Note: the PDK is modified. The flow below ran on ASAP7 with modified .lib files, in which the cells' delays, pin capacitances and power were randomly rescaled. The results are therefore not those of the original ASAP7. The other PDK files (.lef, .gds, wire RC) are unchanged.

## src/rtl/memory_stage.sv

```systemverilog
// Pipeline MEM stage: issues loads/stores over a valid/ready command port, aligns
// returned load data to bit 0 and registers every field consumed by write-back.
// Optional build macro: MEM_STAGE_MISALIGN_CHECK_EN -- when defined, misaligned
// half/word accesses are not issued and are flagged on out_misaligned instead.
module memory_stage (
  input  logic        clk,
  input  logic        rst_n,
  input  logic        in_valid,
  input  logic        flush,
  input  logic [31:0] in_reg_pc,
  input  logic [31:0] in_alu_out,
  input  logic [31:0] in_rs2_data,
  input  logic        in_mem_wen,
  input  logic [1:0]  in_store_size,
  input  logic [3:0]  in_wb_sel,
  input  logic [31:0] in_csr_rdata,
  input  logic [31:0] in_br_target,
  input  logic [31:0] in_trap_vector,
  input  logic [4:0]  in_wb_addr,
  input  logic [2:0]  in_csr_cmd,
  input  logic        in_jmp_flg,
  input  logic        in_rf_wen,
  input  logic        in_br_flg,
  output logic        stall,
  output logic        mem_cmd_valid,
  input  logic        mem_cmd_ready,
  output logic        mem_cmd_write,
  output logic [31:0] mem_addr,
  output logic [31:0] mem_wdata,
  output logic [3:0]  mem_wmask,
  input  logic        mem_rdata_valid,
  input  logic [31:0] mem_rdata,
  output logic [31:0] out_reg_pc,
  output logic [3:0]  out_wb_sel,
  output logic [31:0] out_memory_rdata,
  output logic [31:0] out_alu_out,
  output logic [31:0] out_csr_rdata,
  output logic [31:0] out_br_target,
  output logic [31:0] out_trap_vector,
  output logic [4:0]  out_wb_addr,
  output logic [2:0]  out_csr_cmd,
  output logic        out_jmp_flg,
  output logic        out_rf_wen,
  output logic        out_br_flg,
  output logic        out_misaligned
);

  // Write-back select encodings for loads (mirrors include/core.v)
  localparam logic [3:0] WbMemW  = 4'd1;
  localparam logic [3:0] WbMemB  = 4'd2;
  localparam logic [3:0] WbMemBu = 4'd3;
  localparam logic [3:0] WbMemH  = 4'd4;
  localparam logic [3:0] WbMemHu = 4'd5;

  localparam logic [31:0] BubblePc = 32'hffffffff;

  typedef enum logic [1:0] {StIdle, StReq, StWait, StDone} state_t;

  state_t      state_q;
  logic [31:0] addr_q;
  logic [31:0] wdata_q;
  logic [3:0]  wmask_q;
  logic        write_q;
  logic [31:0] rdata_q;

  logic        is_load;
  logic        is_mem;
  logic [1:0]  acc_size;
  logic [1:0]  off;
  logic [31:0] st_wdata;
  logic [3:0]  st_wmask;
  logic        trap;
  logic        issue;
  logic        do_bubble;
  logic        do_capture;

  // Decode the incoming instruction: memory op, access size and store lanes
  always_comb begin
    is_load  = (in_wb_sel == WbMemW) || (in_wb_sel == WbMemB) || (in_wb_sel == WbMemBu) ||
               (in_wb_sel == WbMemH) || (in_wb_sel == WbMemHu);
    is_mem   = in_mem_wen || is_load;
    off      = in_alu_out[1:0];
    acc_size = 2'd2;
    if (in_mem_wen) begin
      acc_size = in_store_size;
    end else if ((in_wb_sel == WbMemB) || (in_wb_sel == WbMemBu)) begin
      acc_size = 2'd0;
    end else if ((in_wb_sel == WbMemH) || (in_wb_sel == WbMemHu)) begin
      acc_size = 2'd1;
    end
    // Lanes that would land past byte 3 fall off the 4-bit mask / 32-bit data
    case (acc_size)
      2'd0: begin
        st_wdata = {4{in_rs2_data[7:0]}};
        st_wmask = 4'b0001 << off;
      end
      2'd1: begin
        st_wdata = {2{in_rs2_data[15:0]}};
        st_wmask = 4'b0011 << off;
      end
      default: begin
        st_wdata = in_rs2_data << {off, 3'b000};
        st_wmask = 4'b1111 << off;
      end
    endcase
  end

`ifdef MEM_STAGE_MISALIGN_CHECK_EN
  logic misaligned_q;

  // Misaligned half/word accesses are retired in IDLE without a command
  assign trap = is_mem && (((acc_size == 2'd1) && off[0]) ||
                           ((acc_size >= 2'd2) && (off != 2'b00)));
  assign out_misaligned = misaligned_q;

  // Flag follows each captured instruction; bubbles and memory results clear it
  always_ff @(posedge clk or negedge rst_n) begin
    if (!rst_n) begin
      misaligned_q <= 1'b0;
    end else if (do_bubble) begin
      misaligned_q <= 1'b0;
    end else if (do_capture) begin
      misaligned_q <= (state_q == StIdle) && trap;
    end
  end
`else
  assign trap           = 1'b0;
  assign out_misaligned = 1'b0;
`endif

  // Stage control: when to start a command, emit a bubble or capture into out_*
  always_comb begin
    issue      = (state_q == StIdle) && in_valid && !flush && is_mem && !trap;
    do_bubble  = (state_q == StIdle) && (!in_valid || flush || issue);
    do_capture = ((state_q == StIdle) && !do_bubble) || (state_q == StDone);
    // Gated by reset so upstream is released the moment reset asserts
    stall      = rst_n && (issue || (state_q == StReq) || (state_q == StWait));
  end

  assign mem_cmd_valid = (state_q == StReq);
  assign mem_cmd_write = write_q;
  assign mem_addr      = addr_q;
  assign mem_wdata     = wdata_q;
  assign mem_wmask     = wmask_q;

  // Transaction FSM; command fields latched on IDLE->REQ and held until handshake
  always_ff @(posedge clk or negedge rst_n) begin
    if (!rst_n) begin
      state_q <= StIdle;
      addr_q  <= 32'd0;
      wdata_q <= 32'd0;
      wmask_q <= 4'd0;
      write_q <= 1'b0;
      rdata_q <= 32'd0;
    end else begin
      case (state_q)
        StIdle: begin
          if (issue) begin
            addr_q  <= {in_alu_out[31:2], 2'b00};
            wdata_q <= in_mem_wen ? st_wdata : 32'd0;
            wmask_q <= in_mem_wen ? st_wmask : 4'd0;
            write_q <= in_mem_wen;
            rdata_q <= {30'd0, off};
            state_q <= StReq;
          end
        end
        StReq: begin
          if (mem_cmd_ready) begin
            state_q <= write_q ? StDone : StWait;
          end
        end
        StWait: begin
          // rdata_q holds the byte offset until the load word returns
          if (mem_rdata_valid) begin
            rdata_q <= mem_rdata >> {rdata_q[1:0], 3'b000};
            state_q <= StDone;
          end
        end
        default: begin
          state_q <= StIdle;
        end
      endcase
    end
  end

  // Write-back register: bubble, or the instruction (plus load data when finishing)
  always_ff @(posedge clk or negedge rst_n) begin
    if (!rst_n) begin
      out_reg_pc       <= BubblePc;
      out_wb_sel       <= 4'd0;
      out_memory_rdata <= 32'd0;
      out_alu_out      <= 32'd0;
      out_csr_rdata    <= 32'd0;
      out_br_target    <= 32'd0;
      out_trap_vector  <= 32'd0;
      out_wb_addr      <= 5'd0;
      out_csr_cmd      <= 3'd0;
      out_jmp_flg      <= 1'b0;
      out_rf_wen       <= 1'b0;
      out_br_flg       <= 1'b0;
    end else if (do_bubble) begin
      out_reg_pc       <= BubblePc;
      out_wb_sel       <= 4'd0;
      out_memory_rdata <= 32'd0;
      out_alu_out      <= 32'd0;
      out_csr_rdata    <= 32'd0;
      out_br_target    <= 32'd0;
      out_trap_vector  <= 32'd0;
      out_wb_addr      <= 5'd0;
      out_csr_cmd      <= 3'd0;
      out_jmp_flg      <= 1'b0;
      out_rf_wen       <= 1'b0;
      out_br_flg       <= 1'b0;
    end else if (do_capture) begin
      // Upstream holds its inputs while stalled, so in_* is still the held instruction
      out_reg_pc       <= in_reg_pc;
      out_wb_sel       <= in_wb_sel;
      out_memory_rdata <= ((state_q == StDone) && !write_q) ? rdata_q : 32'd0;
      out_alu_out      <= in_alu_out;
      out_csr_rdata    <= in_csr_rdata;
      out_br_target    <= in_br_target;
      out_trap_vector  <= in_trap_vector;
      out_wb_addr      <= in_wb_addr;
      out_csr_cmd      <= in_csr_cmd;
      out_jmp_flg      <= in_jmp_flg;
      out_rf_wen       <= in_rf_wen && !((state_q == StIdle) && trap);
      out_br_flg       <= in_br_flg;
    end
  end

endmodule

```

## config.mk

```make
export PLATFORM = asap7
export DESIGN_NAME = memory_stage
export DESIGN_NICKNAME = d
export VERILOG_FILES = /design/src/rtl/memory_stage.sv
export SDC_FILE = /design/constraint.sdc
export NUM_CORES = 1
export LEC_CHECK = 0
export ABC_AREA = 1
export BUFFER_PORTS_ARGS = -buffer_cell BUFx2_ASAP7_75t_R
export CORE_ASPECT_RATIO = 0.5
export CORE_MARGIN = 1
export CORE_UTILIZATION = 49
export CORNER = TC
export CTS_CLUSTER_SIZE = 10
export DETAILED_ROUTE_END_ITERATION = 16
export GPL_ROUTABILITY_DRIVEN = 0
export GPL_TIMING_DRIVEN = 0
export MAX_ROUTING_LAYER = M5
export PLACE_DENSITY = 0.79
export SYNTH_ARGS = -nofsm -noshare
export SYNTH_HDL_FRONTEND = slang
export SYNTH_SLANG_ARGS = --single-unit
export TC_NLDM_LIB_FILES = /design/modified/asap7sc7p5t_AO_RVT_TT_nldm_211120.lib /design/modified/asap7sc7p5t_INVBUF_RVT_TT_nldm_220122.lib /design/modified/asap7sc7p5t_OA_RVT_TT_nldm_211120.lib /design/modified/asap7sc7p5t_SIMPLE_RVT_TT_nldm_211120.lib /design/modified/asap7sc7p5t_SEQ_RVT_TT_nldm_220123.lib
```

## constraint.sdc

```tcl
# times in ps, capacitances in fF
create_clock -name clk -period 225 [get_ports clk]
set_clock_uncertainty 15 [all_clocks]
set_input_delay 45 -clock clk [delete_from_list [all_inputs] [get_ports clk]]
set_output_delay 45 -clock clk [all_outputs]
set_load 2 [all_outputs]
```

## asap7_excerpts/config.mk

```make
# Excerpt of asap7/config.mk
# The design's config.mk overrides what is set with ?=.
export DONT_USE_CELLS          = *x1p*_ASAP7* *xp*_ASAP7*
export DONT_USE_CELLS          += SDF* ICG*
export IO_PLACER_H             ?= M4
export IO_PLACER_V             ?= M5
export PLACE_DENSITY ?= 0.60
export MIN_ROUTING_LAYER       ?= M2
export MIN_CLK_ROUTING_LAYER   ?= M4
export MAX_ROUTING_LAYER       ?= M7
```

## asap7_excerpts/tech.lef

```lef
# Excerpt of asap7/lef/asap7_tech_1x_201209.lef
LAYER M1
  TYPE ROUTING ;
  DIRECTION VERTICAL ;
  PITCH 0.036 ;
  WIDTH 0.018 ;
END M1
LAYER M2
  TYPE ROUTING ;
  DIRECTION HORIZONTAL ;
  WIDTH 0.018 ;
  PITCH 0.045 0.036 ;
END M2
LAYER M3
  TYPE ROUTING ;
  DIRECTION VERTICAL ;
  PITCH 0.036 ;
  WIDTH 0.018 ;
END M3
LAYER M4
  TYPE ROUTING ;
  DIRECTION HORIZONTAL ;
  PITCH 0.048 ;
  WIDTH 0.024 ;
END M4
LAYER M5
  TYPE ROUTING ;
  DIRECTION VERTICAL ;
  PITCH 0.048 ;
  WIDTH 0.024 ;
END M5
LAYER M6
  TYPE ROUTING ;
  DIRECTION HORIZONTAL ;
  PITCH 0.064 ;
  WIDTH 0.032 ;
END M6
LAYER M7
  TYPE ROUTING ;
  DIRECTION VERTICAL ;
  PITCH 0.064 ;
  WIDTH 0.032 ;
  TYPE ROUTING ;
  DIRECTION VERTICAL ;
END M7
# Excerpt of asap7/lef/asap7sc7p5t_28_R_1x_220121a.lef
SITE asap7sc7p5t
  CLASS CORE ;
  SIZE 0.054 BY 0.270 ;
END asap7sc7p5t
```

## asap7_excerpts/setRC.tcl

```tcl
# Excerpt of asap7/setRC.tcl
# kohm/um and fF/um, for estimates until the routed wires are extracted.
set_layer_rc -layer M2 -resistance 4.62311E-02 -capacitance 1.84542E-01
set_layer_rc -layer M3 -resistance 3.63251E-02 -capacitance 1.53955E-01
set_layer_rc -layer M4 -resistance 2.03083E-02 -capacitance 1.89434E-01
set_layer_rc -layer M5 -resistance 1.93005E-02 -capacitance 1.71593E-01
set_layer_rc -layer M6 -resistance 1.18619E-02 -capacitance 1.76146E-01
set_layer_rc -layer M7 -resistance 1.25311E-02 -capacitance 1.47030E-01
set_wire_rc -signal -resistance 3.23151E-02 -capacitance 1.73323E-01
set_wire_rc -clock -resistance 5.13971E-02 -capacitance 1.44549E-01
```

## asap7_excerpts/modified/cells.lib

```liberty
/* modified .lib: these are not the original PDK's values */
/* An excerpt, not the whole library; the values are the modified ones that the flow read. It holds,
   for a selection of cell families, the type with the most total area after synthesis of run 1.
   Some cells of the worst setup path after layout of run 1 are included. Some of that path's arcs
   have their delay table, with only the index points near the path's slews and loads. Further
   tables are examples, with their first few index points only. Units and nominal conditions, the
   same in each file, are given once. Everything else is left out. */
/* /design/modified/asap7sc7p5t_AO_RVT_TT_nldm_211120.lib (modified) */
library (asap7sc7p5t_AO_RVT_TT_nldm_211120) {
  delay_model : table_lookup;
  capacitive_load_unit (1,ff);
  leakage_power_unit : "1pW";
  time_unit : "1ps";
  voltage_unit : "1V";
  nom_voltage : 0.7;
  lu_table_template (delay_template_7x7_x1) {
    variable_1 : input_net_transition;
    variable_2 : total_output_net_capacitance;
  }
  cell (AOI21x1_ASAP7_75t_R) {
    area : 0.11664;
    leakage_power () {
      value : 66.0187;
    }
    pin (Y) {
      direction : output;
      function : "(!A1 * !B) + (!A2 * !B)";
      max_capacitance : 23.04;
      timing () {
        related_pin : "A1";
        timing_sense : negative_unate;
        timing_type : combinational;
        cell_rise (delay_template_7x7_x1) {
          index_1 ("5, 10");
          index_2 ("0.36, 0.72");
          values ( \
            "6.66143, 7.9072", \
            "7.67823, 8.91219" \
          );
        }
      }
    }
    pin (A1) {
      direction : input;
      capacitance : 1.1459;
    }
    pin (A2) {
      direction : input;
      capacitance : 0.992188;
    }
    pin (B) {
      direction : input;
      capacitance : 1.1684;
    }
  }
}
/* /design/modified/asap7sc7p5t_INVBUF_RVT_TT_nldm_220122.lib (modified) */
library (asap7sc7p5t_INVBUF_RVT_TT_nldm_211120) {
  lu_table_template (delay_template_7x7_x1) {
    variable_1 : input_net_transition;
    variable_2 : total_output_net_capacitance;
  }
  power_lut_template (power_template_7x7_x1) {
    variable_1 : input_transition_time;
    variable_2 : total_output_net_capacitance;
  }
  cell (BUFx12f_ASAP7_75t_R) {
    area : 0.26244;
    pin (Y) {
      direction : output;
      function : "A";
      max_capacitance : 368.64;
      timing () {
        related_pin : "A";
        timing_sense : positive_unate;
        timing_type : combinational;
        cell_fall (delay_template_7x7_x1) {
          index_1 ("5, 10");
          index_2 ("5.76, 11.52");
          values ( \
            "10.8896, 12.4711", \
            "12.1413, 13.7272" \
          );
        }
      }
    }
    pin (A) {
      direction : input;
      capacitance : 2.13202;
    }
  }
  cell (BUFx2_ASAP7_75t_R) {
    area : 0.0729;
    leakage_power () {
      value : 139.155;
    }
    pin (Y) {
      direction : output;
      function : "A";
      max_capacitance : 92.16;
    }
    pin (A) {
      direction : input;
      capacitance : 0.486194;
    }
  }
  cell (BUFx3_ASAP7_75t_R) {
    area : 0.08748;
    pin (Y) {
      direction : output;
      function : "A";
      max_capacitance : 92.16;
      timing () {
        related_pin : "A";
        timing_sense : positive_unate;
        timing_type : combinational;
        cell_fall (delay_template_7x7_x1) {
          index_1 ("5, 10, 20, 40, 80");
          index_2 ("1.44, 2.88, 5.76");
          values ( \
            "11.1485, 12.6407, 15.159", \
            "12.283, 13.7795, 16.2968", \
            "14.7551, 16.2384, 18.7418", \
            "18.9132, 20.4736, 23.06", \
            "24.6573, 26.3361, 29.0734" \
          );
        }
      }
    }
    pin (A) {
      direction : input;
      capacitance : 0.572927;
    }
  }
  cell (INVx1_ASAP7_75t_R) {
    area : 0.04374;
    leakage_power () {
      value : 31.7185;
    }
    pin (Y) {
      direction : output;
      function : "!A";
      max_capacitance : 46.08;
      timing () {
        related_pin : "A";
        timing_sense : negative_unate;
        timing_type : combinational;
        cell_rise (delay_template_7x7_x1) {
          index_1 ("5, 10, 20");
          index_2 ("0.72, 1.44, 2.88");
          values ( \
            "6.00922, 8.56189, 13.5507", \
            "7.56844, 10.1058, 15.0622", \
            "10.0861, 13.2837, 18.4132" \
          );
        }
      }
      internal_power () {
        related_pin : "A";
        rise_power (power_template_7x7_x1) {
          index_1 ("5, 10");
          index_2 ("0.72, 1.44, 2.88");
          values ( \
            "0.115497, 0.118519, 0.120561", \
            "0.110425, 0.113276, 0.114149" \
          );
        }
      }
    }
    pin (A) {
      direction : input;
      capacitance : 0.756312;
    }
  }
}
/* /design/modified/asap7sc7p5t_OA_RVT_TT_nldm_211120.lib (modified) */
library (asap7sc7p5t_OA_RVT_TT_nldm_211120) {
  lu_table_template (delay_template_7x7_x1) {
    variable_1 : input_net_transition;
    variable_2 : total_output_net_capacitance;
  }
  cell (OA21x2_ASAP7_75t_R) {
    area : 0.10206;
    pin (Y) {
      direction : output;
      function : "(A1 * B) + (A2 * B)";
      max_capacitance : 92.16;
      timing () {
        related_pin : "A2";
        timing_sense : positive_unate;
        timing_type : combinational;
        cell_fall (delay_template_7x7_x1) {
          index_1 ("5, 10");
          index_2 ("1.44, 2.88");
          values ( \
            "23.0371, 26.3868", \
            "24.3594, 27.72" \
          );
        }
      }
    }
    pin (A1) {
      direction : input;
      capacitance : 0.709996;
    }
    pin (A2) {
      direction : input;
      capacitance : 0.74866;
    }
    pin (B) {
      direction : input;
      capacitance : 0.732997;
    }
  }
  cell (OAI21x1_ASAP7_75t_R) {
    area : 0.11664;
    leakage_power () {
      value : 71.4434;
    }
    pin (Y) {
      direction : output;
      function : "(!A1 * !A2) + (!B)";
      max_capacitance : 46.08;
    }
    pin (A1) {
      direction : input;
      capacitance : 1.42387;
    }
    pin (A2) {
      direction : input;
      capacitance : 1.2192;
    }
    pin (B) {
      direction : input;
      capacitance : 1.60088;
    }
  }
}
/* /design/modified/asap7sc7p5t_SIMPLE_RVT_TT_nldm_211120.lib (modified) */
library (asap7sc7p5t_SIMPLE_RVT_TT_nldm_211120) {
  lu_table_template (delay_template_7x7_x1) {
    variable_1 : input_net_transition;
    variable_2 : total_output_net_capacitance;
  }
  power_lut_template (power_template_7x7_x1) {
    variable_1 : input_transition_time;
    variable_2 : total_output_net_capacitance;
  }
  cell (AND2x4_ASAP7_75t_R) {
    area : 0.1458;
    pin (Y) {
      direction : output;
      function : "(A * B)";
      max_capacitance : 184.32;
      timing () {
        related_pin : "A";
        timing_sense : positive_unate;
        timing_type : combinational;
        cell_fall (delay_template_7x7_x1) {
          index_1 ("5, 10, 20");
          index_2 ("2.88, 5.76, 11.52");
          values ( \
            "10.9964, 12.753, 15.7629", \
            "11.9919, 13.7522, 16.7631", \
            "14.1072, 15.8773, 18.8725" \
          );
        }
      }
      timing () {
        related_pin : "B";
        timing_sense : positive_unate;
        timing_type : combinational;
        cell_fall (delay_template_7x7_x1) {
          index_1 ("5, 10, 20");
          index_2 ("2.88, 5.76");
          values ( \
            "10.4402, 12.1685", \
            "11.3733, 13.1205", \
            "13.4436, 15.1871" \
          );
        }
      }
    }
    pin (A) {
      direction : input;
      capacitance : 1.24784;
    }
    pin (B) {
      direction : input;
      capacitance : 1.20343;
    }
  }
  cell (AND3x1_ASAP7_75t_R) {
    area : 0.08748;
    leakage_power () {
      value : 81.6156;
    }
    pin (Y) {
      direction : output;
      function : "(A * B * C)";
      max_capacitance : 46.08;
    }
    pin (A) {
      direction : input;
      capacitance : 0.719501;
    }
    pin (B) {
      direction : input;
      capacitance : 0.674678;
    }
    pin (C) {
      direction : input;
      capacitance : 0.673794;
    }
  }
  cell (AND3x4_ASAP7_75t_R) {
    area : 0.20412;
    pin (Y) {
      direction : output;
      function : "(A * B * C)";
      max_capacitance : 184.32;
      timing () {
        related_pin : "A";
        timing_sense : positive_unate;
        timing_type : combinational;
        cell_fall (delay_template_7x7_x1) {
          index_1 ("5, 10");
          index_2 ("2.88, 5.76");
          values ( \
            "13.3951, 15.3523", \
            "14.3272, 16.2846" \
          );
        }
      }
    }
    pin (A) {
      direction : input;
      capacitance : 1.21379;
    }
    pin (B) {
      direction : input;
      capacitance : 1.16247;
    }
    pin (C) {
      direction : input;
      capacitance : 1.20145;
    }
  }
  cell (NAND2x1_ASAP7_75t_R) {
    area : 0.08748;
    leakage_power () {
      value : 78.4625;
    }
    pin (Y) {
      direction : output;
      function : "(!A) + (!B)";
      max_capacitance : 46.08;
      timing () {
        related_pin : "A";
        timing_sense : negative_unate;
        timing_type : combinational;
        cell_rise (delay_template_7x7_x1) {
          index_1 ("5, 10, 20");
          index_2 ("0.72, 1.44, 2.88");
          values ( \
            "7.26397, 9.33891, 13.386", \
            "8.46475, 10.6078, 14.6413", \
            "11.0255, 13.1281, 17.2117" \
          );
        }
      }
      internal_power () {
        related_pin : "B";
        rise_power (power_template_7x7_x1) {
          index_1 ("5, 10");
          index_2 ("0.72, 1.44, 2.88");
          values ( \
            "0.133788, 0.13911, 0.14342", \
            "0.128524, 0.132694, 0.137517" \
          );
        }
      }
    }
    pin (A) {
      direction : input;
      capacitance : 1.01989;
    }
    pin (B) {
      direction : input;
      capacitance : 1.02004;
    }
  }
  cell (NOR2x1_ASAP7_75t_R) {
    area : 0.08748;
    leakage_power () {
      value : 48.4171;
    }
    pin (Y) {
      direction : output;
      function : "(!A * !B)";
      max_capacitance : 46.08;
      timing () {
        related_pin : "A";
        timing_sense : negative_unate;
        timing_type : combinational;
        cell_rise (delay_template_7x7_x1) {
          index_1 ("5, 10");
          index_2 ("0.72, 1.44");
          values ( \
            "7.50189, 9.76969", \
            "8.71725, 11.003" \
          );
        }
      }
    }
    pin (A) {
      direction : input;
      capacitance : 0.86117;
    }
    pin (B) {
      direction : input;
      capacitance : 0.874775;
    }
  }
  cell (OR3x1_ASAP7_75t_R) {
    area : 0.08748;
    leakage_power () {
      value : 92.8593;
    }
    pin (Y) {
      direction : output;
      function : "(A) + (B) + (C)";
      max_capacitance : 46.08;
      timing () {
        related_pin : "A";
        timing_sense : positive_unate;
        timing_type : combinational;
        cell_rise (delay_template_7x7_x1) {
          index_1 ("5, 10, 20");
          index_2 ("0.72, 1.44, 2.88");
          values ( \
            "11.309, 13.9102, 18.8536", \
            "12.7333, 15.3297, 20.2808", \
            "15.1771, 17.7797, 22.7363" \
          );
        }
      }
    }
    pin (A) {
      direction : input;
      capacitance : 0.715726;
    }
    pin (B) {
      direction : input;
      capacitance : 0.669205;
    }
    pin (C) {
      direction : input;
      capacitance : 0.669551;
    }
  }
  cell (TIEHIx1_ASAP7_75t_R) {
    area : 0.04374;
    leakage_power () {
      value : 0.587478;
    }
    pin (H) {
      direction : output;
      function : "1";
    }
  }
}
/* /design/modified/asap7sc7p5t_SEQ_RVT_TT_nldm_220123.lib (modified) */
library (asap7sc7p5t_SEQ_RVT_TT_nldm_220123) {
  lu_table_template (delay_template_7x7) {
    variable_1 : input_net_transition;
    variable_2 : total_output_net_capacitance;
  }
  power_lut_template (passive_power_template_7x1) {
    variable_1 : input_transition_time;
  }
  cell (DFFASRHQNx1_ASAP7_75t_R) {
    area : 0.37908;
    leakage_power () {
      value : 225.073;
    }
    pin (QN) {
      direction : output;
      function : "IQN";
      max_capacitance : 46.08;
      timing () {
        related_pin : "CLK";
        timing_sense : non_unate;
        timing_type : rising_edge;
        cell_fall (delay_template_7x7) {
          index_1 ("5, 10");
          index_2 ("1.44, 2.88, 5.76");
          values ( \
            "46.5064, 53.7729, 64.5162", \
            "47.8863, 55.1563, 65.8996" \
          );
        }
      }
    }
    pin (CLK) {
      direction : input;
      capacitance : 0.555479;
      internal_power () {
        when : "(!D * !RESETN * !SETN * !QN)";
        rise_power (passive_power_template_7x1) {
          index_1 ("5, 10, 20");
          values ( \
            "0.275024, 0.272031, 0.267005" \
          );
        }
      }
    }
    pin (D) {
      direction : input;
      capacitance : 0.674015;
    }
    pin (RESETN) {
      direction : input;
      capacitance : 0.887748;
    }
    pin (SETN) {
      direction : input;
      capacitance : 1.29534;
    }
    ff (IQN,IQNN) {
      clear : "!SETN";
      clocked_on : "CLK";
      next_state : "!D";
      preset : "!RESETN";
    }
  }
}
```

The following results are with the modified .lib, not the original.
# Yosys cells after proc, flatten, opt, wreduce, memory -nomap -nowiden
# Cells that the tools add are included.
# classes
n_mux	40
n_lt_le_gt_ge	0
div	0
n_bitwise	0
n_reduce_logical	30
eq_ne	12
n_mul	0
add_sub_neg	0
shifts	5
# op_table
operator	n
2-to-1 mux 32 bit	16
one-hot mux 32 bit (2 select lines)	2
left shift 32 x 5 -> 32 bit	1
right shift 32 x 5 -> 32 bit	1
logical OR 1 bit	12
2-to-1 mux 2 bit	6
2-to-1 mux 4 bit	3
2-to-1 mux 5 bit	2
== test 4 x 2 -> 1 bit, second input constant	2
== test 4 x 3 -> 1 bit, second input constant	2
one-hot mux 4 bit (2 select lines)	1
logical AND 1 bit	7
2-to-1 mux 1 bit	7
2-to-1 mux 3 bit	2
one-hot mux 2 bit (3 select lines)	1
AND reduction 3 bit	2
== test 2 x 1 -> 1 bit, second input constant	2
== test 2 bit, second input constant	2
== test 4 x 1 -> 1 bit, second input constant	1
logical NOT 1 bit	4
logical NOT 2 bit	2
!= test 2 x 1 -> 1 bit, second input constant	2
nonzero test 2 bit	2
left shift 1 x 2 -> 4 bit, first input constant	1
4 further kinds	4
# totals
register_bits	308
wordCells	105
rom_bits	0
inputBits	248
out_inout_bits	279
latch_bits	0
ramBits	0
memories	0

# Depth between registers and ports, before layout
# Gate-level depths: netlist of run 1.
# depth
ltp_word	14
depth_mapped	10

# Worst setup path after synthesis of run 1
# No wires, ideal clock.
# synth_path
kind	register to register
start	reg state_q[1]
end	reg out_alu_out[0]
setup_ps	20.0
synth_period_minus_slack_ps	235.1
path_stages_with_launch	9
required_ps	190.0
n_path_buf	3
path_slack_ps	-10.1
arrival_ps	200.1
cell_sequence	DFFASRHQNx1 > INVx1 > NOR2x1 > NOR2x1 > BUFx2 > NAND2x1 > BUFx2 > BUFx3 > OAI21x1
# synth_via
elab_chain_len	10
word_cells_on_any_way	12
# synth_lines
element	line	source
start, declared	59	state_t state_q;
start signal, assigned	149	state_q <= StIdle;
start signal, assigned	164	state_q <= StReq;
start signal, assigned	169	state_q <= write_q ? StDone : StWait;
logical NOT 2 bit	133, 134, 135	
logical AND 1 bit (3 in a row)	133	issue = (state_q == StIdle) && in_valid && !flush && is_mem && !trap;
logical OR 1 bit	134	do_bubble = (state_q == StIdle) && (!in_valid || flush || issue);
logical AND 1 bit	134	
logical NOT 1 bit	135	do_capture = ((state_q == StIdle) && !do_bubble) || (state_q == StDone);
logical AND 1 bit	135	
logical OR 1 bit	135	
nonzero test 2 bit (no line)	-	
end signal, assigned	219	out_alu_out <= in_alu_out;
end, declared	36	output logic [31:0] out_alu_out,
# Parallel ways exist; a longest one is shown, timed or not.
# A chain may end at the register's enable or synchronous reset.

# Final worst setup path of run 1
# layout_path
start	reg state_q[1]
end	out stall
# layout_via
elab_chain_len	7
word_cells_on_any_way	9
# layout_lines
element	line	source
logical NOT 2 bit	133	
logical AND 1 bit (3 in a row)	133	
logical OR 1 bit	137	stall = rst_n && (issue || (state_q == StReq) || (state_q == StWait));
logical OR 1 bit (*)	137	
logical AND 1 bit (*)	137	
end, declared	24	output logic stall,
# Every way passes the cells marked *; elsewhere a longest branch is shown, timed or not.

# The excerpt's cells in the synthesized netlist of run 1
# synth_cell_usage
lib_cell	n	total_area_um2
DFFASRHQNx1	308	116.757
NAND2x1	257	22.482
INVx1	474	20.733
OAI21x1	133	15.513
AOI21x1	80	9.331
AND3x1	88	7.698
BUFx2	99	7.217
NOR2x1	75	6.561
OA21x2	21	2.143
BUFx3	14	1.225
OR3x1	3	0.262
TIEHIx1	1	0.044
types not in the excerpt (15)	267	28.970
total	1820	238.937

# Slew, load and delay along the final worst setup path of run 1
# With extracted wires. A load is pins plus wire; the timer also models wire resistance, so a delay can differ from the table's value at that load.
# layout_path_start
kind	register to output
launch_clock_arrival_ps	55.5
# layout_arcs
lib_cell	arc	edge_in_out	wire_delay_in_ps	input_transition_ps	output_load_fF	cell_delay_ps
DFFASRHQNx1	CLK->QN	rise->fall	0.0	7.3	2.30	51.4
BUFx3	A->Y	fall->fall	0.2	27.7	3.86	18.6
AND2x4	B->Y	fall->fall	0.3	9.6	2.84	11.2
AND3x4	A->Y	fall->fall	0.5	5.8	2.77	13.4
AND2x4	A->Y	fall->fall	0.3	6.8	2.27	10.9
BUFx12f	A->Y	fall->fall	0.2	5.2	2.18	9.9
OA21x2	A2->Y	fall->fall	0.4	4.3	0.69	21.1
BUFx3	A->Y	fall->fall	0.1	8.6	3.01	13.3
# layout_capture
arrival_ps	207.9
required_ps	165.0
path_slack_ps	-42.9

The following results are with the modified .lib, not the original.
==> impl_results.md, run 1 <==
* TritonCTS clock tree: built
* M3 wire length at roughly 3.6 mm
* Routed vias/inst at 6.57
* Row count at 57
* DR WL/cell at 2.19 µm
* Share of layout cells above drive strength 1 at 37.0%
* P_leak at 208 nW
* HPWL after DPL at 5.00 mm
* Failing checks: negative setup slack
* Worst endpoint data arrival time at between 200 and 250 ps
* # setup viols final at 14
* CP Launch Type: register
* Critical path, cell by cell: BUFx3 -> AND2x4 -> AND3x4 -> AND2x4 -> BUFx12f -> OA21x2 -> BUFx3
* Remaining routing DRC violations at 0
* Area used by multi-input combinational logic at 93.1 µm²
* Fmax at 3730 MHz
* Synth top area share at 48.9%
* Synth warn at 1
* Relative slew slack at 4.51%
* TritonCTS buffer count at 36
* Layout area overhead at 42.4%
* Synth area leader: DFFASRHQNx1
* Initial Util at between 40% and 50%
* Die width at 33.2 µm
* Port Buf Inserts at roughly 500
* Crit Path Class: register to output pin
* Hold Vio Cnt, Final at 0
* Post-DP Area at between 200 and 300 µm²
* GRT overflow at 0
* M2 wire length at 2.03 mm
* Layout Cells excl Fill at 3182
* Boundary pin count at 527
* Diodes inserted at 0
* Clock sinks at 308
* Peak per-stage delay on the critical path at 51 ps
* Layout net count at about 3.3k
* Seq cells post-synth at 308
* Overall routing resource usage at 18.1%
* Core box area at 480 µm²
* Pre-CTS WS at -67.1 ps
* Synth cell count leaders: INVx1 (474), DFFASRHQNx1 (308), NAND2x1 (257)
* Via count at around 21k
* Worst Path Max Fanout at 3
* Critical path endpoint category: output pin
* Clock transition at the registers of the reported paths at between 7 and 8 ps
* Top Layer Used: M5
* Tcrit/Tclk final at 119%
* Largest net degree at the start of global routing at 186
* Max clock buf depth at 3
* RSZ-0062 raised after global routing: yes
* Pins Over Slew Limit at 0
* Max-Cap Viols at 0
* First-pass GRT wire length at 10.3 mm
* M4 routed WL at 713 µm
* Drt first pass iters at 4
* WP data required at between 150 and 200 ps
* Number of global-route vias before repair at between 15k and 20k
* Post-route cell area at 340 µm²
* Post-route setup slack at -42.9 ps
* Die Span Y at between 15 and 20 µm
* Inst Count DP at 2789
* Final Critical Period at 268 ps
* Drt initial violations at 430
* Pwr/cell area at ~30000 mW/mm²
* Ys flop type: DFFASRHQNx1
* Most common cell in the netlist: INVx1
* Final WL at 6.98 mm
* Distinct cell type count after synthesis at 27
* Maximum vdd drop at roughly 0.014 V
* Sequential area share after synthesis at 48.9%
* Slew @ Worst Pin at 306 ps
* Root Buffer: BUFx8
* Mapped cell area at 239 µm²
* Fill cell total of the finished layout at 2238
* Min-Delay Path Class: input port to register
* Main area contributors after synthesis: DFFASRHQNx1 (49%), NAND2x1 (9.4%), INVx1 (8.7%), OAI21x1 (6.5%), AOI21x1 (3.9%)
* ANT nets after route at 0
* Critical-path top delay cell: DFFASRHQNx1
* Die area at 585 µm²
* Register-to-register setup slack at -3 ps
* Clk Latency, worst-skew pair at 56 ps
* Register area at roughly 120 µm²
* Syn Inst Count at 1820
* Post-synthesis average cell area at between 0.1 and 0.15 µm²
* WHS at 2.00 ps
* FFs w/ async S/R, synth at 100%
* Status: finished with violations
* H-tree level count at 2
## layout make-up
cell class / count / area share [%]
well taps: 143 / 1.23
flip-flops and latches: 308 / 34.3
plain buffers: 113 / 3.45
inverters: 476 / 6.14
repair buffers: 873 / 20.0
clock inverters: 2 / 0.214
clock buffers: 38 / 3.33
multi-input cells: 918 / 27.4
tie cells: 311 / 4.00
## where the power goes
part,total [mW],internal (mW),switching [mW]
logic,5.55,2.30,3.25
registers,2.79,2.55,0.242
clock network,1.92,1.19,0.728
total,10.3,6.04,4.22
## through the flow
| step | power [mW] | utilization (%) | setup TNS (ps) |
|---|---|---|---|
| floorplan | 6.17 | - | -17.3 |
| detailed placement | 7.51 | 61.7 | -6921 |
| CTS | 9.69 | 69.4 | -606 |
| global route | 10.5 | 71.0 | -292 |
| global placement | 7.47 | 61.5 | -102243 |
| finish | 10.3 | 71.0 | -61.6 |
## flip-flops by register name, summed over array words and instances, names as in the netlist
name and cells:
out_br_target 32, mem_cmd_write 1, out_alu_out 32, rdata_q 32, out_csr_rdata 32, out_reg_pc 32, out_br_flg 1, out_memory_rdata 32
mem_wmask 4, out_jmp_flg 1, out_rf_wen 1, mem_addr 30, out_trap_vector 32, out_wb_addr 5, mem_wdata 32, out_wb_sel 4
out_csr_cmd 3, state_q 2
## cells in the final DEF, fill, tap and decap left out, types with 2 or more instances in the layout
master	count
INVx1	471
NAND3x1	33
NOR2x1	73
BUFx16f	33
BUFx4f	9
BUFx8	5
AND2x4	2
INVx2	4
TIELOx1	3
NAND2x1	253
OAI22x1	8
BUFx12f	22
TIEHIx1	308
AND3x1	87
NOR2x2	2
AO21x1	90
BUFx24	3
BUFx2	897
OAI21x1	133
OR3x1	3
BUFx3	34
OA21x2	21
DFFASRHQNx1	308
NAND2x2	6
BUFx4	2
AOI21x1	80
BUFx10	2
AO22x1	32
BUFx6f	16
AO32x1	32
AND2x2	59
## worst max-delay path: cells and delay by family (launching register included)
| kind | cells | cell delay [ps] |
|---|---|---|
| compound gates | 1 | 21 |
| flops | 1 | 51 |
| buf+inv | 3 | 42 |
| simple gates | 3 | 35 |
## final timing paths
path / from / endpoint / depth (start not counted)
max in group asynchronous: rst_n / out_br_target[29] / 5
hold reg to reg: mem_wdata[4] / mem_wdata[4] / 1
setup / recovery: state_q[1] / stall / 7
min in group asynchronous: rst_n / out_reg_pc[29] / 4
setup reg to reg: state_q[1] / mem_wdata[7] / 9
hold / removal: in_csr_cmd[0] / out_csr_cmd[0] / 4
## per-layer routing
| metal | up-vias | global-route usage (%) |
|---|---|---|
| M7 | - | - |
| M6 | 0 | - |
| M5 | 0 | 6.11 |
| M4 | 587 | 3.19 |
| M3 | 1712 | 31.3 |
| M2 | 10999 | 27.2 |
| M1 | 7615 | - |
## kinds of logic after synthesis
family / after synthesis / synth area share, %
other: 2 / 0.0366
AND/OR/NAND/NOR: 520 / 20.2
buffers and inverters: 593 / 12.4
AO/OA/AOI/OAI: 397 / 18.5
flip-flops: 308 / 48.9
## timing repair
action / 4_1_cts / 5_1_grt
gates cloned: 1 / 12
setup buffers: 12 / 23
pin swaps: 5 / 20
hold buffers: 307 / 4
resized for setup: 44 / 81
hold endpoints to repair: 264 / 15
endpoints found under the setup margin: 209 / 229
Power figures use the tool's default switching activity.
==> run 2, diff against run 1 <==
- ABC_AREA: 1 -> not set
- CORE_UTILIZATION: 49 -> 47
- MAX_ROUTING_LAYER: M5 -> not set
- PLACE_DENSITY: 0.79 -> 0.78
The following results are with the modified .lib, not the original.
==> impl_results.md, run 2 <==
* Post-route cell area at 316 µm²
* Fill cell total of the finished layout at 1820
* DR WL/cell at around 2.6 µm
* Fmax at 3800 MHz
* M4 routed WL at just over 900 µm
* H-tree level count at 2
* Diodes inserted at 0
* Min-Delay Path Class: input port to async pin
* Row count at 54
* Synth top area share at 57.4%
* Distinct cell type count after synthesis at 32
* Most frequent cells in the layout: BUFx2 (946), INVx1 (345), DFFASRHQNx1 (308), TIEHIx1 (308), AO22x2 (137)
* Post-route setup slack at -38.1 ps
* CP Launch Type: register
* Pins Over Slew Limit at 0
* Synth cell count leaders: INVx1 (347), DFFASRHQNx1 (308), AO22x1 (158)
* Die width at 31.4 µm
* Drt initial violations at 481
* RSZ-0062 raised after global routing: yes
* Die area at 525 µm²
* Ys flop type: DFFASRHQNx1
* ANT nets after route at 0
* Port Buf Inserts at between 500 and 600
* Max clock buf depth at 3
* Syn Inst Count at 1303
* Status: finished with violations
* Inst Count DP at 2270
* Remaining routing DRC violations at 0
* Number of global-route vias before repair at between 15k and 20k
* Max-Cap Viols at 0
* Overall routing resource usage at 15.6%
* # setup viols final at 288
* Worst Path Max Fanout at 5
* Largest net degree at the start of global routing at around 110
* P_leak at ~210 nW
* Layout net count at 2859
* Crit Path Class: register to output pin
* Seq cells post-synth at 308
* Maximum vdd drop at approximately 0.012 V
* Root Buffer: BUFx8
* Critical path endpoint category: output pin
* Sequential area share after synthesis at 57.4%
* Drt first pass iters at 4
* Synth area leader: DFFASRHQNx1
* Die Span Y at around 17 µm
* Boundary pin count at 527
* WHS at -0.0244 ps
* HPWL after DPL at 4.61 mm
* Layout Cells excl Fill at 2749
* Clock transition at the registers of the reported paths at 8 ps
* TritonCTS buffer count at 36
* Hold Vio Cnt, Final at 1
* FF-to-FF path depth at 13
* Pwr/cell area at 29800 mW/mm²
* Slew @ Worst Pin at 273 ps
* Tcrit/Tclk final at 117%
* Initial Util at between 40% and 50%
* Relative slew slack at between 10% and 20%
* M3 wire length at about 3.6 mm
* First-pass GRT wire length at 10.2 mm
* Final WL at 7.27 mm
* Main area contributors after synthesis: DFFASRHQNx1 (57%), AO22x1 (10%), INVx1 (7.5%), AO21x1 (3.5%), OAI22x1 (3.4%)
* Clk Latency, worst-skew pair at ~57 ps
* TritonCTS clock tree: built
* Most common cell in the netlist: INVx1
* Failing checks: negative hold slack, negative setup slack
* FFs w/ async S/R, synth at 100%
* WP data required at 165 ps
* Post-DP Area at approximately 260 µm²
* FF-to-FF End: rdata_q[26]
* Post-synthesis average cell area at approximately 0.16 µm²
* Worst endpoint data arrival time at 203 ps
* GRT overflow at 0
* Layout area overhead at 55.2%
* Core box area at 428 µm²
* Register-to-register setup slack at -36 ps
* Worst R2R Start: state_q[0]
* Most common library cell in the layout ignoring fill and taps: BUFx2
* Clock sinks at 308
* Final Critical Period at between 200 and 300 ps
* Synth warn at 1
* Routed vias/inst at 7.15
* Via count at 19.7k
* Mapped cell area at 204 µm²
* M2 wire length at 1.94 mm
* Share of layout cells above drive strength 1 at 51.0%
* Pre-CTS WS at -46.4 ps
-- run 2: changes by cell type after synthesis, sizes merged, moves of 39 or more --
cell,change
INV,-129
OAI21,-110
AOI21,-76
NAND2,-246
OAI22,+39
NOR2,-69
AND3,-53
AOI22,+44
AO22,+134
-- run 2: cell type report --
type	count	area [µm²]	area share (%)
repair buffers	967	77.6	24.6
well taps	136	3.97	1.26
clock buffers	38	11.3	3.59
inverters	347	15.3	4.83
plain buffers	89	10.4	3.29
clock inverters	2	0.233	0.0738
tie cells	311	13.6	4.31
multi-input cells	551	66.8	21.2
flip-flops and latches	308	117	37.0
-- run 2: stage by stage --
| step | utilization (%) | setup TNS (ps) | hold WS [ps] | total power [mW] |
|---|---|---|---|---|
| after global placement | 60.6 | -98072 | 30.5 | 6.40 |
| after detailed placement | 60.8 | -2992 | 31.0 | 6.43 |
| final | 73.8 | -6719 | -0.0244 | 9.40 |
| after CTS | 72.4 | -3501 | 0.180 | 9.07 |
| after global routing | 73.8 | -8093 | -0.126 | 9.62 |
| after floorplan | - | 0 | 8.67 | 5.11 |
-- run 2: worst max path at each step --
stage	startpoint	endpoint	cells past startpoint
2_1_floorplan	in_wb_sel[1]	stall	6
3_3_place_gp	rst_n	stall	3
3_5_place_dp	rst_n	stall	4
4_1_cts	state_q[1]	stall	7
5_1_grt	state_q[1]	stall	7
6_report	state_q[1]	stall	7
-- run 2: timing repair --
action                                  in CTS  in global routing
hold endpoints to repair                   319                 97
hold buffers                               350                 22
setup buffers                               33                 25
endpoints found under the setup margin     175                274
pin swaps                                   39                 38
gates cloned                                14                  6
-- run 2: routing by layer --
metal	share of wire [%]	vias up	global-route usage, %
M6	0.028	0	0
M7	0	-	0
M4	13	668	4.41
M2	27	10393	29.5
M5	11	6	9.73
M1	-	6591	-
M3	50	1994	33.1
-- run 2: cell families after synthesis --
kind of cell	after synthesis	share of synthesized area, %
compound gates	430	26.3
flops	308	57.4
simple gates	120	5.26
buf+inv	442	10.9
other cells	2	0.0430
xor+xnor	1	0.0788
-- run 2: where the power goes --
part / leakage (nW) / switching (mW) / internal [mW]
Combinational: 156 / 2.42 / 2.17
Sequential: 38.1 / 0.382 / 2.52
Clock: 18.4 / 0.726 / 1.19
-- run 2: worst max-delay path: stages, from the launching register on --
cell	delay (ps)
DFFASRHQNx1	45
BUFx6f	15
INVx4	6
AND2x4	10
OR2x6	22
BUFx12f	11
OA21x2	21
BUFx3	13
==> run 3, diff against run 2 <==
--- a/config.mk
+++ b/config.mk
@@ -9,5 +9,5 @@
 export CORE_ASPECT_RATIO = 0.5
 export CORE_MARGIN = 1
-export CORE_UTILIZATION = 47
+export CORE_UTILIZATION = 29
 export CORNER = TC
 export CTS_CLUSTER_SIZE = 10
@@ -15,5 +15,4 @@
 export GPL_ROUTABILITY_DRIVEN = 0
 export GPL_TIMING_DRIVEN = 0
-export PLACE_DENSITY = 0.78
 export SYNTH_ARGS = -nofsm -noshare
 export SYNTH_HDL_FRONTEND = slang
--- a/constraint.sdc
+++ b/constraint.sdc
@@ -4,3 +4,3 @@
 set_input_delay 45 -clock clk [delete_from_list [all_inputs] [get_ports clk]]
 set_output_delay 45 -clock clk [all_outputs]
-set_load 2 [all_outputs]
+set_load 10 [all_outputs]
The following results are with the modified .lib, not the original.
==> impl_results.md, run 3 (synthesis gave the netlist of run 2 again) <==
* Status: finished with violations
* Failing checks: negative setup slack
* TritonCTS clock tree: built
* Worst R2R Start: state_q[1]
* Initial Util at between 20% and 30%
* Pwr/cell area at 36000 mW/mm²
* FF-to-FF End: out_br_target[28]
* Number of global-route vias before repair at 17.4k
* Drt first pass iters at 4
* ANT nets after route at 0
* Buf/Inv on CP at 4
* Die area at 818 µm²
* Largest net degree at the start of global routing at 108
* Pre-CTS WS at -81.7 ps
* Maximum vdd drop at about 0.012 V
* WP data required at 165 ps
* Die Span Y at 20.7 µm
* Via count at 19.0k
* Clock transition at the registers of the reported paths at 8 ps
* Overall power at 11.8 mW
* Worst Path Max Fanout at 4
* CP Launch Type: register
* Min-Delay Path Class: input port to async pin
* Overall routing resource usage at 10.6%
* GRT overflow at 0
* Delay-heaviest family, CP: buffers and inverters
* Crit Path Class: register to output pin
* Critical path, cell by cell: BUFx6f -> INVx4 -> AND2x4 -> OR2x6 -> BUFx12f -> OA21x2 -> BUFx6f
* Core box area at 697 µm²
* Max clock buf depth at 3
* Boundary pin count at between 500 and 600
* Fmax at 3720 MHz
* Drt initial violations at 364
* CP most frequent cell: BUFx6f
* Pins Over Slew Limit at 0
* Tcrit/Tclk final at 119%
* Peak per-stage delay on the critical path at 44 ps
* Layout net count at 2885
* Layout area overhead at 60.5%
* HPWL after DPL at 5.28 mm
* First-pass GRT wire length at about 11 mm
* Layout Cells excl Fill at 2812
* Port Buf Inserts at 520
* Most common library cell in the layout ignoring fill and taps: BUFx2
* H-tree level count at 2
* DR WL/cell at 2.68 µm
* Share of layout cells above drive strength 1 at 52.3%
* M4 routed WL at 721 µm
* RSZ-0062 raised after global routing: yes
* # setup viols final at 301
* Inst Count DP at 2308
* Clk Latency, worst-skew pair at 58 ps
* Root Buffer: BUFx8
* Critical path endpoint category: output pin
* Post-Route Setup TNS at -7142 ps
* Relative slew slack at 22.0%
* Diodes inserted at 0
* M3 wire length at 3.81 mm
* Remaining routing DRC violations at 0
* Routed vias/inst at between 6 and 7
* Critical-path top delay cell: DFFASRHQNx1
* Max-Cap Viols at 0
* Clock sinks at just over 300
* WHS at 2.48 ps
* FF-to-FF path depth at 13
* Worst endpoint data arrival time at roughly 210 ps
* Row count at 69
* Register-to-register setup slack at -35 ps
* Die width at 39.5 µm
* TritonCTS buffer count at 36
* Final WL at 7.53 mm
* Slew @ Worst Pin at 250 ps
* P_leak at between 200 and 250 nW
* Post-route setup slack at -43.5 ps
* M2 wire length at 2.21 mm
* Final Critical Period at 269 ps
* Most frequent cells in the layout: BUFx2 (932), INVx1 (343), DFFASRHQNx1 (308), TIEHIx1 (308), AO22x2 (156)
* Fill cell total of the finished layout at 3278
* Hold Vio Cnt, Final at 0
[run 3: cell count changes in the layout (fill, tap and decap cells not counted), sizes merged]
cell	previous run	this run
BUF	1094	1119
CKINVDC	0	2
INV	349	348
[run 3: timing repair]
item | 4_1_cts | 5_1_grt
hold endpoints to repair | 264 | 36
endpoints found under the setup margin | 193 | 302
hold buffers | 359 | 4
cloned | 23 | 12
setup buffers | 40 | 48
pin swaps | 27 | 110
resized for setup | 318 | 169
[run 3: worst max path at each step]
stage	from	to	slack [ps]	cells past startpoint
6_report	state_q[1]	stall	-44	7
5_1_grt	state_q[1]	stall	-51	7
4_1_cts	state_q[1]	stall	-46	7
3_5_place_dp	rst_n	stall	-82	5
3_3_place_gp	rst_n	stall	-545	3
2_1_floorplan	in_wb_sel[2]	stall	-14	6
[run 3: area by class of cell]
cell class	instances	area, µm²	share of cell area [%]
plain buffers	86	11.3	3.47
clock buffers	37	11.0	3.37
clock inverters	3	0.816	0.250
inverters	347	15.3	4.69
multi-input cells	551	67.4	20.6
flip-flops and latches	308	117	35.7
well taps	173	5.04	1.54
tie cells	311	13.6	4.16
repair buffers	996	85.4	26.1
[run 3: per-stage QoR]
| step | area (µm²) | utilization [%] |
|---|---|---|
| 2_1_floorplan | 218 | - |
| 3_3_place_gp | 261 | 37.4 |
| 3_5_place_dp | 262 | 37.6 |
| 4_1_cts | 317 | 45.5 |
| 5_1_grt | 327 | 46.9 |
| 6_report | 327 | 46.9 |
[run 3: routing by layer]
| metal | vias up | track usage [%] | share of wire, % |
|---|---|---|---|
| M1 | 6643 | - | - |
| M2 | 10220 | 20.0 | 29 |
| M3 | 1506 | 22.9 | 51 |
| M4 | 662 | 2.92 | 9.6 |
| M5 | 2 | 5.85 | 11 |
| M6 | 0 | 0 | 0 |
| M7 | - | 0 | 0 |
[run 3: where the power goes]
part           total (mW)  internal (mW)  switching (mW)  leakage (nW)
clock network        1.91           1.16           0.746          18.1
registers            2.88           2.52           0.359          38.1
logic                6.98           2.45            4.53           178
